===== config.mk =====
export PLATFORM = asap7
export DESIGN_NAME = audio_pwm_out
export DESIGN_NICKNAME = d
export VERILOG_FILES = /design/src/rtl/audio_pwm_out.sv
export SDC_FILE = /design/constraint.sdc
export NUM_CORES = 1
export LEC_CHECK = 0
export ABC_AREA = 1
export BUFFER_PORTS_ARGS = -buffer_cell BUFx2_ASAP7_75t_R
export CORE_MARGIN = 2
export CORE_UTILIZATION = 40
export CORNER = WC
export DETAILED_ROUTE_END_ITERATION = 8
export RECOVER_POWER = 25
export SLEW_MARGIN = 20
export SYNTH_ARGS = -nofsm -noshare
export SYNTH_HDL_FRONTEND = slang
export SYNTH_SLANG_ARGS = --single-unit

===== constraint.sdc =====
# times in ps, capacitances in fF
create_clock -name clk -period 977 [get_ports clk]
set_input_delay 195.4 -clock clk [delete_from_list [all_inputs] [get_ports clk]]
set_output_delay 195.4 -clock clk [all_outputs]
set_load 0.5 [all_outputs]

===== src/rtl/audio_pwm_out.sv =====
// audio_pwm_out: buffers scaled/saturated audio samples in a small FIFO and
// plays one sample per PWM frame on a single-bit output.
// Ports:
//   clk, rst      system clock, synchronous active-high reset
//   in_sample     16-bit unsigned mixed sample (bits [9:0] meaningful)
//   in_valid      sample present this cycle
//   in_ready      FIFO can accept (registered !full)
//   volume        right-shift applied at push
//   clr_flags     clears the sticky flags
//   pwm_out       registered PWM audio output
//   frame_start   one-cycle pulse on the cnt==0 cycle of each frame
//   fifo_level    entries currently held
//   underrun      sticky: a frame started with the FIFO empty
//   overflow      sticky: in_valid asserted while full
module audio_pwm_out #(
    parameter int unsigned FIFO_DEPTH = 4,
    parameter int unsigned PWM_BITS   = 8
) (
    input  logic                          clk,
    input  logic                          rst,
    input  logic [15:0]                   in_sample,
    input  logic                          in_valid,
    output logic                          in_ready,
    input  logic [2:0]                    volume,
    input  logic                          clr_flags,
    output logic                          pwm_out,
    output logic                          frame_start,
    output logic [$clog2(FIFO_DEPTH):0]   fifo_level,
    output logic                          underrun,
    output logic                          overflow
);

    localparam int unsigned PTR_W = $clog2(FIFO_DEPTH);
    localparam int unsigned LVL_W = PTR_W + 1;
    localparam logic [PWM_BITS-1:0] CNT_MAX = '1;

    logic [PWM_BITS-1:0] mem [FIFO_DEPTH];
    logic [PTR_W-1:0]    wr_ptr;
    logic [PTR_W-1:0]    rd_ptr;
    logic [PWM_BITS-1:0] cnt;
    logic [PWM_BITS-1:0] duty;

    logic [15:0]         shifted_c;
    logic [PWM_BITS-1:0] scaled_c;
    logic                push_c;
    logic                pop_c;
    logic                boundary_c;
    logic [PWM_BITS-1:0] cnt_next_c;
    logic [PWM_BITS-1:0] duty_next_c;
    logic [LVL_W-1:0]    level_next_c;
    logic                underrun_set_c;
    logic                overflow_set_c;

    // Volume shift on the full 16 bits, then saturate to PWM range
    assign shifted_c = in_sample >> volume;

    always_comb begin
        scaled_c = PWM_BITS'(shifted_c);
        if (shifted_c > 16'(CNT_MAX)) begin
            scaled_c = CNT_MAX;
        end
    end

    // Next-state: counter, pop at frame boundary, level bookkeeping, flag sets
    always_comb begin
        push_c         = in_valid & in_ready;
        boundary_c     = (cnt == CNT_MAX);
        pop_c          = boundary_c & (fifo_level != '0);
        cnt_next_c     = cnt + PWM_BITS'(1);
        duty_next_c    = duty;
        level_next_c   = fifo_level;
        underrun_set_c = boundary_c & (fifo_level == '0);
        overflow_set_c = in_valid & ~in_ready;

        if (pop_c) begin
            duty_next_c = mem[rd_ptr];
        end
        if (push_c && !pop_c) begin
            level_next_c = fifo_level + LVL_W'(1);
        end else if (pop_c && !push_c) begin
            level_next_c = fifo_level - LVL_W'(1);
        end
    end

    // Control state; in_ready tracks the post-update level so it is a pure register
    always_ff @(posedge clk) begin
        if (rst) begin
            cnt         <= '0;
            duty        <= '0;
            pwm_out     <= 1'b0;
            frame_start <= 1'b0;
            wr_ptr      <= '0;
            rd_ptr      <= '0;
            fifo_level  <= '0;
            in_ready    <= 1'b1;
            underrun    <= 1'b0;
            overflow    <= 1'b0;
        end else begin
            cnt         <= cnt_next_c;
            duty        <= duty_next_c;
            pwm_out     <= (cnt_next_c < duty_next_c);
            frame_start <= (cnt_next_c == '0);
            fifo_level  <= level_next_c;
            in_ready    <= (level_next_c != LVL_W'(FIFO_DEPTH));
            if (push_c) begin
                wr_ptr <= wr_ptr + PTR_W'(1);
            end
            if (pop_c) begin
                rd_ptr <= rd_ptr + PTR_W'(1);
            end
            // Set wins over a coincident clear
            underrun <= underrun_set_c | (underrun & ~clr_flags);
            overflow <= overflow_set_c | (overflow & ~clr_flags);
        end
    end

    // Sample storage; contents are don't-care until written
    always_ff @(posedge clk) begin
        if (push_c) begin
            mem[wr_ptr] <= scaled_c;
        end
    end

endmodule

Yosys cells after proc, flatten, opt, wreduce, memory -nomap -nowiden
Memories as Yosys holds them, arrays and structs flattened. A register that Yosys moved wholly into a read port is not among the register bits. Index checks and enable logic that the tools add are counted.

Shifts and indexed selects: 1. $add $sub $neg: 5. Order comparisons: 2. Bitwise gates (word level): 10. Mux-type cells: 8. Reduce and logical (&&, ||, !) cells: 7. Equality and inequality tests: 2.

Operator list (number): $gt 16x8->1 const B (1); $mux 8 (2); $shr 16x3->16 (1); $add 8x1->8 const B (1); $eq 8x8->1 const B (1); $logic_not 8->1 (1); $lt 8x8->1 (1); $and 1x1->1 (6); $mux 3 (2); $add 2x1->2 const B (2); $mux 2 (2); $add 3x1->3 const B (1); $logic_not 3->1 (1); $ne 3x3->1 const B (1); $reduce_bool 3->1 (1); $sub 3x1->3 const B (1); $logic_and 1x1->1 (2); $logic_not 1->1 (2); $mux 1 (2); $not 1->1 (2); $or 1x1->1 (2).

Bits of input ports: 23. RAM bits: 32. Output and inout bits: 8. Flip-flop bits (word level): 28. Memories: 1. Word-level logic and storage cells: 46.

Memory list: mem (words 4, width 8, read ports 1, clocked after memory_dff 1, write ports 1, RTL line 37) `logic [PWM_BITS-1:0] mem [FIFO_DEPTH];`.

Logic depth before layout (Yosys ltp)
Gate-level depths: netlist of run 1.

Word-level depth: 6. Mapped depth: 13. Mapped depth without buffers: 12.

Worst setup path after synthesis of run 1
OpenSTA, ideal clock, no wires.

Path kind: in2reg. Start point: input volume[0]. End point: memory mem[0][2]. Data arrival time: 548.1 ps. Required time: 947.1 ps. Setup slack: 399.1 ps. Stages: 10. Buffers on the path: 2. Setup time: 29.9 ps. Cells stage by stage: BUFx4f -> INVx1 -> BUFx3 -> AO21x1 -> INVx1 -> OAI21x1 -> NOR2x1 -> AOI21x1 -> NOR3x1 -> AOI21x1.

Word-level cells in the longest chain between the ends: 3.

RTL lines: start, declared (RTL line 24) `input logic [2:0] volume,`; $shr 16x3->16 (*) (RTL line 55) `assign shifted_c = in_sample >> volume;`; $gt 16x8->1 (RTL line 59) `if (shifted_c > 16'(CNT_MAX)) begin`; $mux 8 (*) (RTL line 59); end, declared (RTL line 37).

Every way passes the cells marked *; elsewhere a longest branch is shown, timed or not.

Worst setup path after layout of run 1
Start point: register cnt[0]. End point: register pwm_out.

Word-level cells in the longest chain between the ends: 4. Elaborated cells on any way between the ends: 5. Classes of those cells: add/sub: 1; order compare: 1; eq/ne: 1; mux: 1; bitwise: 1.

RTL lines: start, declared (RTL line 40) `logic [PWM_BITS-1:0] cnt;`; start signal, assigned (RTL line 99) `cnt <= cnt_next_c;`; branches (longest 3 deep; another with $add 8x1->8); $lt 8x8->1 (*) (RTL line 101) `pwm_out <= (cnt_next_c < duty_next_c);`; end signal, assigned (RTL line 101); end, declared (RTL line 26) `output logic pwm_out,`.

Every way passes the cells marked *. A chain may end at the register's enable or synchronous reset.

==> impl_metrics.tcl, run 1 <==
set metrics [dict create \
    die_area_um2 258.2 \
    cts.sink_count 62 \
    grt-ovfl-total 0 \
    status "complete, no violations" \
    wl_um 959 \
    slew_headroom_pct 24.70 \
    wire_per_inst_um 1.575 \
    syn2layout_area_growth_pct 8.432 \
    finalCritPeriodShare_pct 64.00 \
    ctsHoldBuffers 0 \
    yosysWarnings 1 \
    vias 3721 \
    path_common_cell "NOR2x1" \
    synth_top_cell_by_area "DFFHQNx1" \
    rsz0062_at_grt "no" \
    dr.pass1.iters 2 \
    seqPwrFrac_pct 47.2 \
    insertion_delay_ps 91 \
    hold_path_class "flip-flop to flip-flop" \
    synth.area.top_cells "DFFHQNx1 31%, NOR2x1 14%, AOI21x1 12%" \
    startpoint_type "flip-flop" \
    cts-resized-gates 0 \
    p_sw_uw 44.54 \
    p_per_area_mw_per_mm2 2461 \
    cts_root_buf "BUFx4" \
    antenna_cells 0 \
    drtIter0Drc 81 \
    viasPerCell 6.110 \
    critPathMaxStageDelay_ps 115 \
    crit_fanout 14 \
    setup_viol 0 \
    layout_commonest_cell "NOR2x1" \
    io_buffers 30 \
    synth.top_cell.area_share_pct 31.02 \
    whs_ps 94.86 \
    drive_gt1_share_pct 22.84 \
    io_pins 31 \
    drv_cap 0 \
    fin_nets 539 \
    dpl.hpwl_um 766.5 \
    cp_num_cells 11 \
    cts_setup_buffers 0 \
    fillerInstances 751 \
    power_frac_comb_pct 22.7 \
    grt_pass1_vias 3548 \
    track_usage_pct 4.789 \
    numCtsBuffers 9 \
    slew_viol_final 0 \
    dp_cells 593 \
    core-area_um2 142.4 \
    grt_max_degree 25 \
    syn_area_um2 58.28 \
    end_kind "flip-flop" \
    ant_nets 0 \
    cp_top_family "simple AND/OR/NAND/NOR gates" \
    syn_nets 518 \
    synth.avg_cell_area_um2 0.1177 \
    ys_types 28 \
    pwr-share-clk_pct 30.1 \
    power_leakage_uw 0.7610 \
    mostFrequentLayoutCells "92 x NOR2x1, 62 x DFFHQNx1, 59 x AOI21x1" \
    die_w_um 16.07 \
    die_y_um 16.07 \
    seq_area_frac_synth_pct 31.02 \
    drc 0 \
    min_period_ps 625.3 \
    setup_tns_ps 0 \
    crit_path_top_delay_cell "NAND2x1" \
    crit_type "flip-flop to flip-flop" \
    h-tree-depth 3 \
    place_congestion 0.5356 \
    num_rows 44 \
    worstMarginPinSlew_ps 241.0 \
    ys_seq_elements 62 \
    cts_max_path_buffers 2 \
    p_int_uw 110.2 \
    max_freq_ghz 1.599 \
    syn-instance-count 495 \
    initial_core_util_pct 40.92 \
    peakVddDrop_mv 0.9108 \
    whs_path_depth 2 \
    required_ps 1048 \
    cp.buffers_inverters 0 \
    crit_chain "NOR2x1 > NAND2x1 > NOR2x1 > NAND2x1 > AND2x2 > OAI21x1 > NAND2x1 > NOR2x1 > NAND2x1 > NOR2x1 > NOR2x1" \
    final-hold-violation-count 0 \
    skew_ps 6.043 \
    clkTransAtPathRegs_ps 32 \
    instances_no_fill 609 \
    cp.arrival_ps 696 \
    cts_tree "done" \
    r2r_cells 11 \
    grt_pass1_wl_um 1646 \
    sw_frac_of_total_pct 28.64 \
]
-- metrics by stage --
stage / setup WS (ps) / util [%] / total power [uW] / area, um2
after floorplan: 399.1 / - / 107.3 / 58.28
after global placement: 300.1 / 43.14 / 111.1 / 61.44
after global routing: 315.6 / 44.37 / 161.0 / 63.19
after CTS: 389.8 / 44.45 / 156.8 / 63.31
final: 351.7 / 44.37 / 155.5 / 63.19
after detailed placement: 296.8 / 43.14 / 111.4 / 61.44
-- worst min-delay path, stage by stage, from the launching register on --
cell and delay [ps]:
DFFHQNx1 75, INVx1 14, AO32x1 29
-- power by group through the flow --
| stage | Combinational [uW] | Sequential [uW] | Clock (uW) |
|---|---|---|---|
| floorplan | 32.0 | 75.3 | 0 |
| global placement | 35.3 | 75.7 | 0 |
| detailed placement | 35.6 | 75.8 | 0 |
| CTS | 35.7 | 73.5 | 47.6 |
| global route | 37.8 | 73.7 | 49.5 |
| finish | 35.4 | 73.4 | 46.7 |
-- layout make-up --
cell class              instances  area, um2  share of cell area [%]
inverters                      61      2.712                   4.292
well taps                      88      2.566                   4.061
flip-flops and latches         62      18.08                   28.61
clock inverters                 1    0.07290                  0.1154
repair buffers                 34      2.479                   3.922
multi-input cells             348      35.49                   56.16
clock buffers                  15      1.793                   2.838
-- per-layer routing --
layer | wire (um) | track usage (%) | vias to the layer above
M7 | 0 | 0 | -
M6 | 0 | 0 | 0
M5 | 22 | 1.334 | 0
M4 | 75 | 2.464 | 23
M3 | 444 | 9.047 | 95
M2 | 417 | 10.52 | 1972
M1 | - | - | 1631
-- cell families (layout without fill, tap and decap cells) --
| kind of cell | after synthesis | in the layout | share of synthesized area (%) |
|---|---|---|---|
| flip-flops | 62 | 62 | 31.02 |
| XOR/XNOR | 9 | 9 | 2.477 |
| buffers and inverters | 85 | 111 | 7.881 |
| AND/OR/NAND/NOR | 190 | 190 | 30.07 |
| AO/OA/AOI/OAI | 149 | 149 | 28.55 |
-- Yosys cell counts --
| master | count |
|---|---|
| OA21x2 | 19 |
| NOR2x2 | 2 |
| DFFHQNx1 | 62 |
| AND3x1 | 8 |
| NAND2x2 | 1 |
| NAND3x1 | 3 |
| AO32x1 | 2 |
| NOR3x1 | 7 |
| NOR2x1 | 91 |
| AOI21x1 | 59 |
| XOR2x2 | 7 |
| AND2x2 | 33 |
| OA211x2 | 2 |
| BUFx2 | 19 |
| NAND2x1 | 39 |
| INVx2 | 3 |
| AOI22x1 | 1 |
| OR3x1 | 4 |
| AOI211x1 | 2 |
| AOI221x1 | 1 |
| OAI22x1 | 4 |
| AO21x1 | 28 |
| BUFx4f | 2 |
| INVx1 | 58 |
| XNOR2x2 | 2 |
| OR2x2 | 2 |
| BUFx3 | 3 |
| OAI21x1 | 31 |
-- state kept, by name, summed over array words and instances, names as in the netlist, named ones only --
| signal | count |
|---|---|
| mem | 32 |
| frame_start | 1 |
| fifo_level | 3 |
| overflow | 1 |
| duty | 8 |
| underrun | 1 |
| cnt | 8 |
| in_ready | 1 |
| pwm_out | 1 |
| wr_ptr | 2 |
| rd_ptr | 2 |
-- final timing paths --
check | start | to | slack (ps)
max | cnt[0]$_SDFF_PP0_ | pwm_out$_SDFF_PP0_ | 352
min reg2reg | overflow$_SDFF_PP0_ | overflow$_SDFF_PP0_ | 95
max reg2reg | cnt[0]$_SDFF_PP0_ | pwm_out$_SDFF_PP0_ | 352
min | overflow$_SDFF_PP0_ | overflow$_SDFF_PP0_ | 95
Note: power is estimated with default switching activity, not from simulation.
==> run 2: changes to the inputs <==
clock period = 540 ps   (was 977 ps; I/O delays follow)
==> run 2 against run 1 <==
Compared with the run above:
- first-iteration DRC count down 25%
- critical endpoint unchanged
- global-route usage up 0.14 points
- fmax up 25%
- clock-buffer cell count unchanged
- final area up 1.5%
- highest routed layer unchanged
- utilization up 0.68 points
==> impl_metrics.tcl, run 2 (synthesis gave the netlist of run 1 again) <==
set metrics [dict create \
    status "complete, no violations" \
    slew_viol_final 0 \
    crit_end "pwm_out$_SDFF_PP0_" \
    die_w_um 16.07 \
    place_ws_ps 6.856 \
    numCtsBuffers 9 \
    cp_top_family "simple AND/OR/NAND/NOR gates" \
    place_congestion 0.5313 \
    vias 3831 \
    wire_per_inst_um 1.592 \
    path_common_cell "NOR2x1" \
    num_rows 44 \
    critPathMaxStageDelay_ps 108 \
    grt_max_degree 24 \
    slew_headroom_pct 48.94 \
    peakVddDrop_mv 1.037 \
    end_kind "flip-flop" \
    drive_gt1_share_pct 25.09 \
    cts-resized-gates 0 \
    syn2layout_area_growth_pct 10.08 \
    layout_commonest_cell "NOR2x1" \
    dr.pass1.iters 2 \
    wl_um 990 \
    r2r_end "pwm_out$_SDFF_PP0_" \
    largest_register_ffs 32 \
    h-tree-depth 3 \
    core-area_um2 142.4 \
    drv_cap 0 \
    fin_nets 553 \
    setup_tns_ps 0 \
    cp.arrival_ps 584 \
    die_y_um 16.07 \
    cts_tree "done" \
    cts_setup_buffers 0 \
    dpl.hpwl_um 792.5 \
    top_register "mem" \
    viasPerCell 6.159 \
    crit_path_top_delay_cell "DFFHQNx1" \
    rsz0062_at_grt "no" \
    power_uw 272.2 \
    io_buffers 30 \
    finalCritPeriodShare_pct 92.30 \
    io_pins 31 \
    worstMarginPinSlew_ps 163.4 \
    crit_type "flip-flop to flip-flop" \
    whs_ps 55.90 \
    grt_pass1_wl_um 1692 \
    reg2reg_from "cnt[1]$_SDFF_PP0_" \
    mostFrequentLayoutCells "91 x NOR2x1, 62 x DFFHQNx1, 59 x AOI21x1" \
    hold_path_class "primary input to flip-flop" \
    regToRegSetupSlack_ps 42 \
    final-hold-violation-count 0 \
    min_period_ps 498.4 \
    cp_num_cells 12 \
    antenna_cells 0 \
    p_per_area_mw_per_mm2 4243 \
    startpoint_type "flip-flop" \
    initial_core_util_pct 40.92 \
    grt_pass1_vias 3695 \
    instances_no_fill 622 \
    cts.sink_count 62 \
    required_ps 625 \
    track_usage_pct 4.928 \
    top_regs "mem (32), cnt (8), duty (8)" \
    ctsHoldBuffers 0 \
    setup_viol 0 \
    cts_max_path_buffers 2 \
    grt-ovfl-total 0 \
    dp_cells 607 \
    finalWorstSetupSlack_ps 41.58 \
    crit_fanout 6 \
    ant_nets 0 \
    r2r_cells 12 \
    drtIter0Drc 61 \
    cts_root_buf "BUFx4" \
    drc 0 \
    crit_start "cnt[1]$_SDFF_PP0_" \
    skew_ps 6.459 \
    max_freq_ghz 2.006 \
    die_area_um2 258.2 \
    insertion_delay_ps 91 \
    power_leakage_uw 0.7821 \
    crit_chain "NOR2x2 > NAND2x2 > NOR2x1 > NAND2x1 > BUFx6f > NOR2x1 > OAI21x1 > NAND2x1 > NOR2x1 > INVx1 > OAI21x1 > NOR2x1" \
    clkTransAtPathRegs_ps 31 \
    cp.buffers_inverters 2 \
]
-- run 2: cell types whose count changed in the layout (fill, tap and decap cells not counted) --
cell     change
BUFx2       +13
BUFx3        +3
BUFx4f       -2
BUFx10       -1
BUFx6f       +1
INVx3        -1
NAND2x1      -1
NAND2x2      +1
NOR2x1       -1
NOR2x2       +1
-- run 2: power by group --
group / leakage (uW) / internal (uW) / total (uW) / switching [uW]
Sequential: 0.184 / 126 / 133 / 5.95
Combinational: 0.572 / 27.3 / 64.9 / 37.1
Clock: 0.0257 / 38.8 / 74.6 / 35.8
-- run 2: area by class of cell --
cell class | instances | area [um2]
Fill cell | 763 | 78.27
Timing Repair Buffer | 48 | 3.616
Multi-Input combinational cell | 348 | 35.60
Inverter | 61 | 2.712
Tap cell | 88 | 2.566
Sequential cell | 62 | 18.08
Clock buffer | 15 | 1.575
-- run 2: layer usage --
layer / vias to the layer above / track usage, % / wire length (um)
M1: 1658 / - / -
M2: 2050 / 10.37 / 418
M3: 100 / 9.979 / 488
M4: 23 / 2.269 / 63
M5: 0 / 1.256 / 21
M6: 0 / 0 / 0
M7: - / 0 / 0
-- run 2: worst register-to-register path: cells and delay by family, from the launching register on --
| kind | cells | stage delay (ps) |
|---|---|---|
| buffers and inverters | 2 | 68 |
| flip-flops | 1 | 108 |
| AND/OR/NAND/NOR | 8 | 266 |
| AO/OA/AOI/OAI | 2 | 51 |
-- run 2: how the worst min path moves through the flow --
stage	end	start	slack, ps	cells past startpoint
finish	overflow$_SDFF_PP0_	in_valid	56	2
global route	overflow$_SDFF_PP0_	in_valid	49	2
CTS	overflow$_SDFF_PP0_	in_valid	53	2
detailed placement	overflow$_SDFF_PP0_	overflow$_SDFF_PP0_	94	2
global placement	overflow$_SDFF_PP0_	overflow$_SDFF_PP0_	94	2
floorplan	mem[1][0]$_DFFE_PP_	mem[1][0]$_DFFE_PP_	94	2
-- run 2: per-stage QoR --
stage	cell area, um2	util [%]
after floorplan	58.28	-
after global placement	62.58	43.94
after detailed placement	62.58	43.94
after CTS	64.15	45.05
after global routing	64.15	45.05
final	64.15	45.05
==> run 3: changes to the inputs <==
ABC_AREA = not set   (was 1)
==> run 3 against run 2 <==
Compared with the run above:
- clock skew decreased by 0.55 ps
- die area decreased by 6.5%
- clock power is 6.7% higher
- first-iteration DRC count up 1.6%
- worst setup slack worse by 27 ps
- synthesized cell count is 20% lower
- sequential cell count is the same
- sequential power decreased by 9%
- register-to-register slack lost 27 ps
- final area shrank 8.0%
- utilization rose by 0.40 points
- area after synthesis down 8.7%
==> impl_metrics.tcl, run 3 <==
set metrics [dict create \
    final-hold-violation-count 0 \
    fin_nets 457 \
    syn_area_um2 53.23 \
    viasPerCell 6.315 \
    multiInputGateArea_um2 31.87 \
    regToRegSetupSlack_ps 15 \
    grt_max_degree 19 \
    synth_ff_type "DFFHQNx1" \
    cts.sink_count 62 \
    drtIter0Drc 62 \
    place_congestion 0.5520 \
    worstMarginPinSlew_ps 235.1 \
    largest_register_ffs 32 \
    seq_area_frac_synth_pct 33.96 \
    die_area_um2 241.3 \
    p_per_area_mw_per_mm2 4082 \
    synth_common_cells "62 x DFFHQNx1, 46 x NAND2x1, 41 x OA21x2" \
    cts_max_path_buffers 2 \
    io_buffers 30 \
    skew_ps 5.908 \
    synth_top_cell_by_area "DFFHQNx1" \
    wl_um 848 \
    rsz0062_at_grt "no" \
    end_kind "flip-flop" \
    setup_viol 0 \
    slew_viol_final 0 \
    crit_type "flip-flop to flip-flop" \
    min_period_ps 524.9 \
    max_freq_ghz 1.905 \
    cp.arrival_ps 614 \
    mostFrequentLayoutCells "62 x DFFHQNx1, 51 x BUFx2, 46 x NAND2x1" \
    peakVddDrop_mv 1.670 \
    power_leakage_uw 0.7442 \
    cp.buffers_inverters 1 \
    required_ps 629 \
    finalCritPeriodShare_pct 97.21 \
    insertion_delay_ps 90 \
    power_uw 240.8 \
    fillerInstances 652 \
    layout_commonest_cell "DFFHQNx1" \
    utilization_pct 45.44 \
    ys_types 36 \
    instances_no_fill 523 \
    cts_tree "done" \
    initial_core_util_pct 41.00 \
    register_area_um2 18.08 \
    cts-resized-gates 0 \
    startpoint_type "flip-flop" \
    wire_per_inst_um 1.621 \
    antenna_cells 0 \
    drive_gt1_share_pct 48.06 \
    setup_tns_ps 0 \
    core-area_um2 129.8 \
    synth.most_common_cell "DFFHQNx1" \
    grt-ovfl-total 0 \
    drc 0 \
    dpl.hpwl_um 670.5 \
    critPathMaxStageDelay_ps 115 \
    dp_cells 507 \
    ctsHoldBuffers 0 \
    synth.top_cell.area_share_pct 33.96 \
    grt_pass1_wl_um 1435 \
    ys_seq_elements 62 \
    crit_path_top_delay_cell "OR5x2" \
    ant_nets 0 \
    io_pins 31 \
    cp_top_family "simple AND/OR/NAND/NOR gates" \
    crit_fanout 7 \
    slew_headroom_pct 26.54 \
    grt_pass1_vias 3163 \
    die_w_um 15.54 \
    synthArstFlopShare_pct 0 \
    whs_ps 55.60 \
    die_y_um 15.54 \
    yosysWarnings 1 \
    drv_cap 0 \
    syn_nets 420 \
    status "complete, no violations" \
    h-tree-depth 3 \
    hold_path_class "primary input to flip-flop" \
    clkTransAtPathRegs_ps 30 \
    synth.avg_cell_area_um2 0.1341 \
    dr.pass1.iters 3 \
    synth.area.top_cells "DFFHQNx1 34%, OA21x2 7.9%, NAND2x1 7.6%" \
    numCtsBuffers 9 \
    top_register "mem" \
    cts_root_buf "BUFx4" \
    cts_setup_buffers 0 \
    syn2layout_area_growth_pct 10.82 \
    vias 3303 \
    num_rows 42 \
    crit_chain "OR5x2 > BUFx2 > OA31x2 > AO31x2 > XNOR2x1 > OR4x2 > OA211x2 > OA21x2" \
    top_regs "mem (32), cnt (8), duty (8)" \
    syn-instance-count 397 \
    track_usage_pct 4.449 \
]
## run 3: logic make-up (layout without fill, tap and decap cells)
logic type | Yosys count | in the layout | share of synthesized area (%)
AOI/OAI and AO/OA | 121 | 121 | 31.14
xor gates and xnor gates | 10 | 10 | 3.068
buffers and inverters | 51 | 93 | 6.163
DFF | 62 | 62 | 33.96
and+or+nand+nor | 153 | 153 | 25.66
## run 3: where the power goes
group / switching [uW] / internal (uW)
Sequential: 4.31 / 117
Combinational: 17.9 / 21.4
Clock: 37.5 / 42.1
## run 3: final cells by class
| class | instances | share of cell area (%) |
|---|---|---|
| Clock buffer | 14 | 2.694 |
| Clock inverter | 2 | 0.2472 |
| Inverter | 27 | 2.027 |
| Multi-Input combinational cell | 284 | 54.03 |
| Sequential cell | 62 | 30.65 |
| Tap cell | 84 | 4.152 |
| Timing Repair Buffer | 50 | 6.204 |
## run 3: worst paths after layout
kind | start | endpoint | depth (start not counted)
setup / recovery | cnt[3]$_SDFF_PP0_ | pwm_out$_SDFF_PP0_ | 8
hold / removal | clr_flags | underrun$_SDFF_PP0_ | 4
hold reg to reg | duty[2]$_SDFF_PP0_ | duty[2]$_SDFF_PP0_ | 2
setup reg to reg | cnt[3]$_SDFF_PP0_ | pwm_out$_SDFF_PP0_ | 8
## run 3: worst register-to-register path, delay by kind of cell (launching register included)
family                 cells  stage delay, ps
AO/OA/AOI/OAI              4             164
XOR/XNOR                   1              36
buffers and inverters      1              53
flip-flops                 1              90
AND/OR/NAND/NOR            2             181
## run 3: metrics by stage
step / worst slack, ps / cell area (um2)
floorplan: 26.04 / 53.23
global placement: 17.24 / 57.26
global route: 5.001 / 58.99
finish: 15.05 / 58.99
CTS: 14.09 / 58.99
detailed placement: 12.33 / 57.26
## run 3: metal layers
layer	routed length, um	track usage (%)	vias to the layer above
M3	389	8.201	87
M1	-	-	1433
M2	371	9.795	1762
M7	0	0	-
M6	0	0	0
M4	63	1.967	21
M5	25	1.849	0
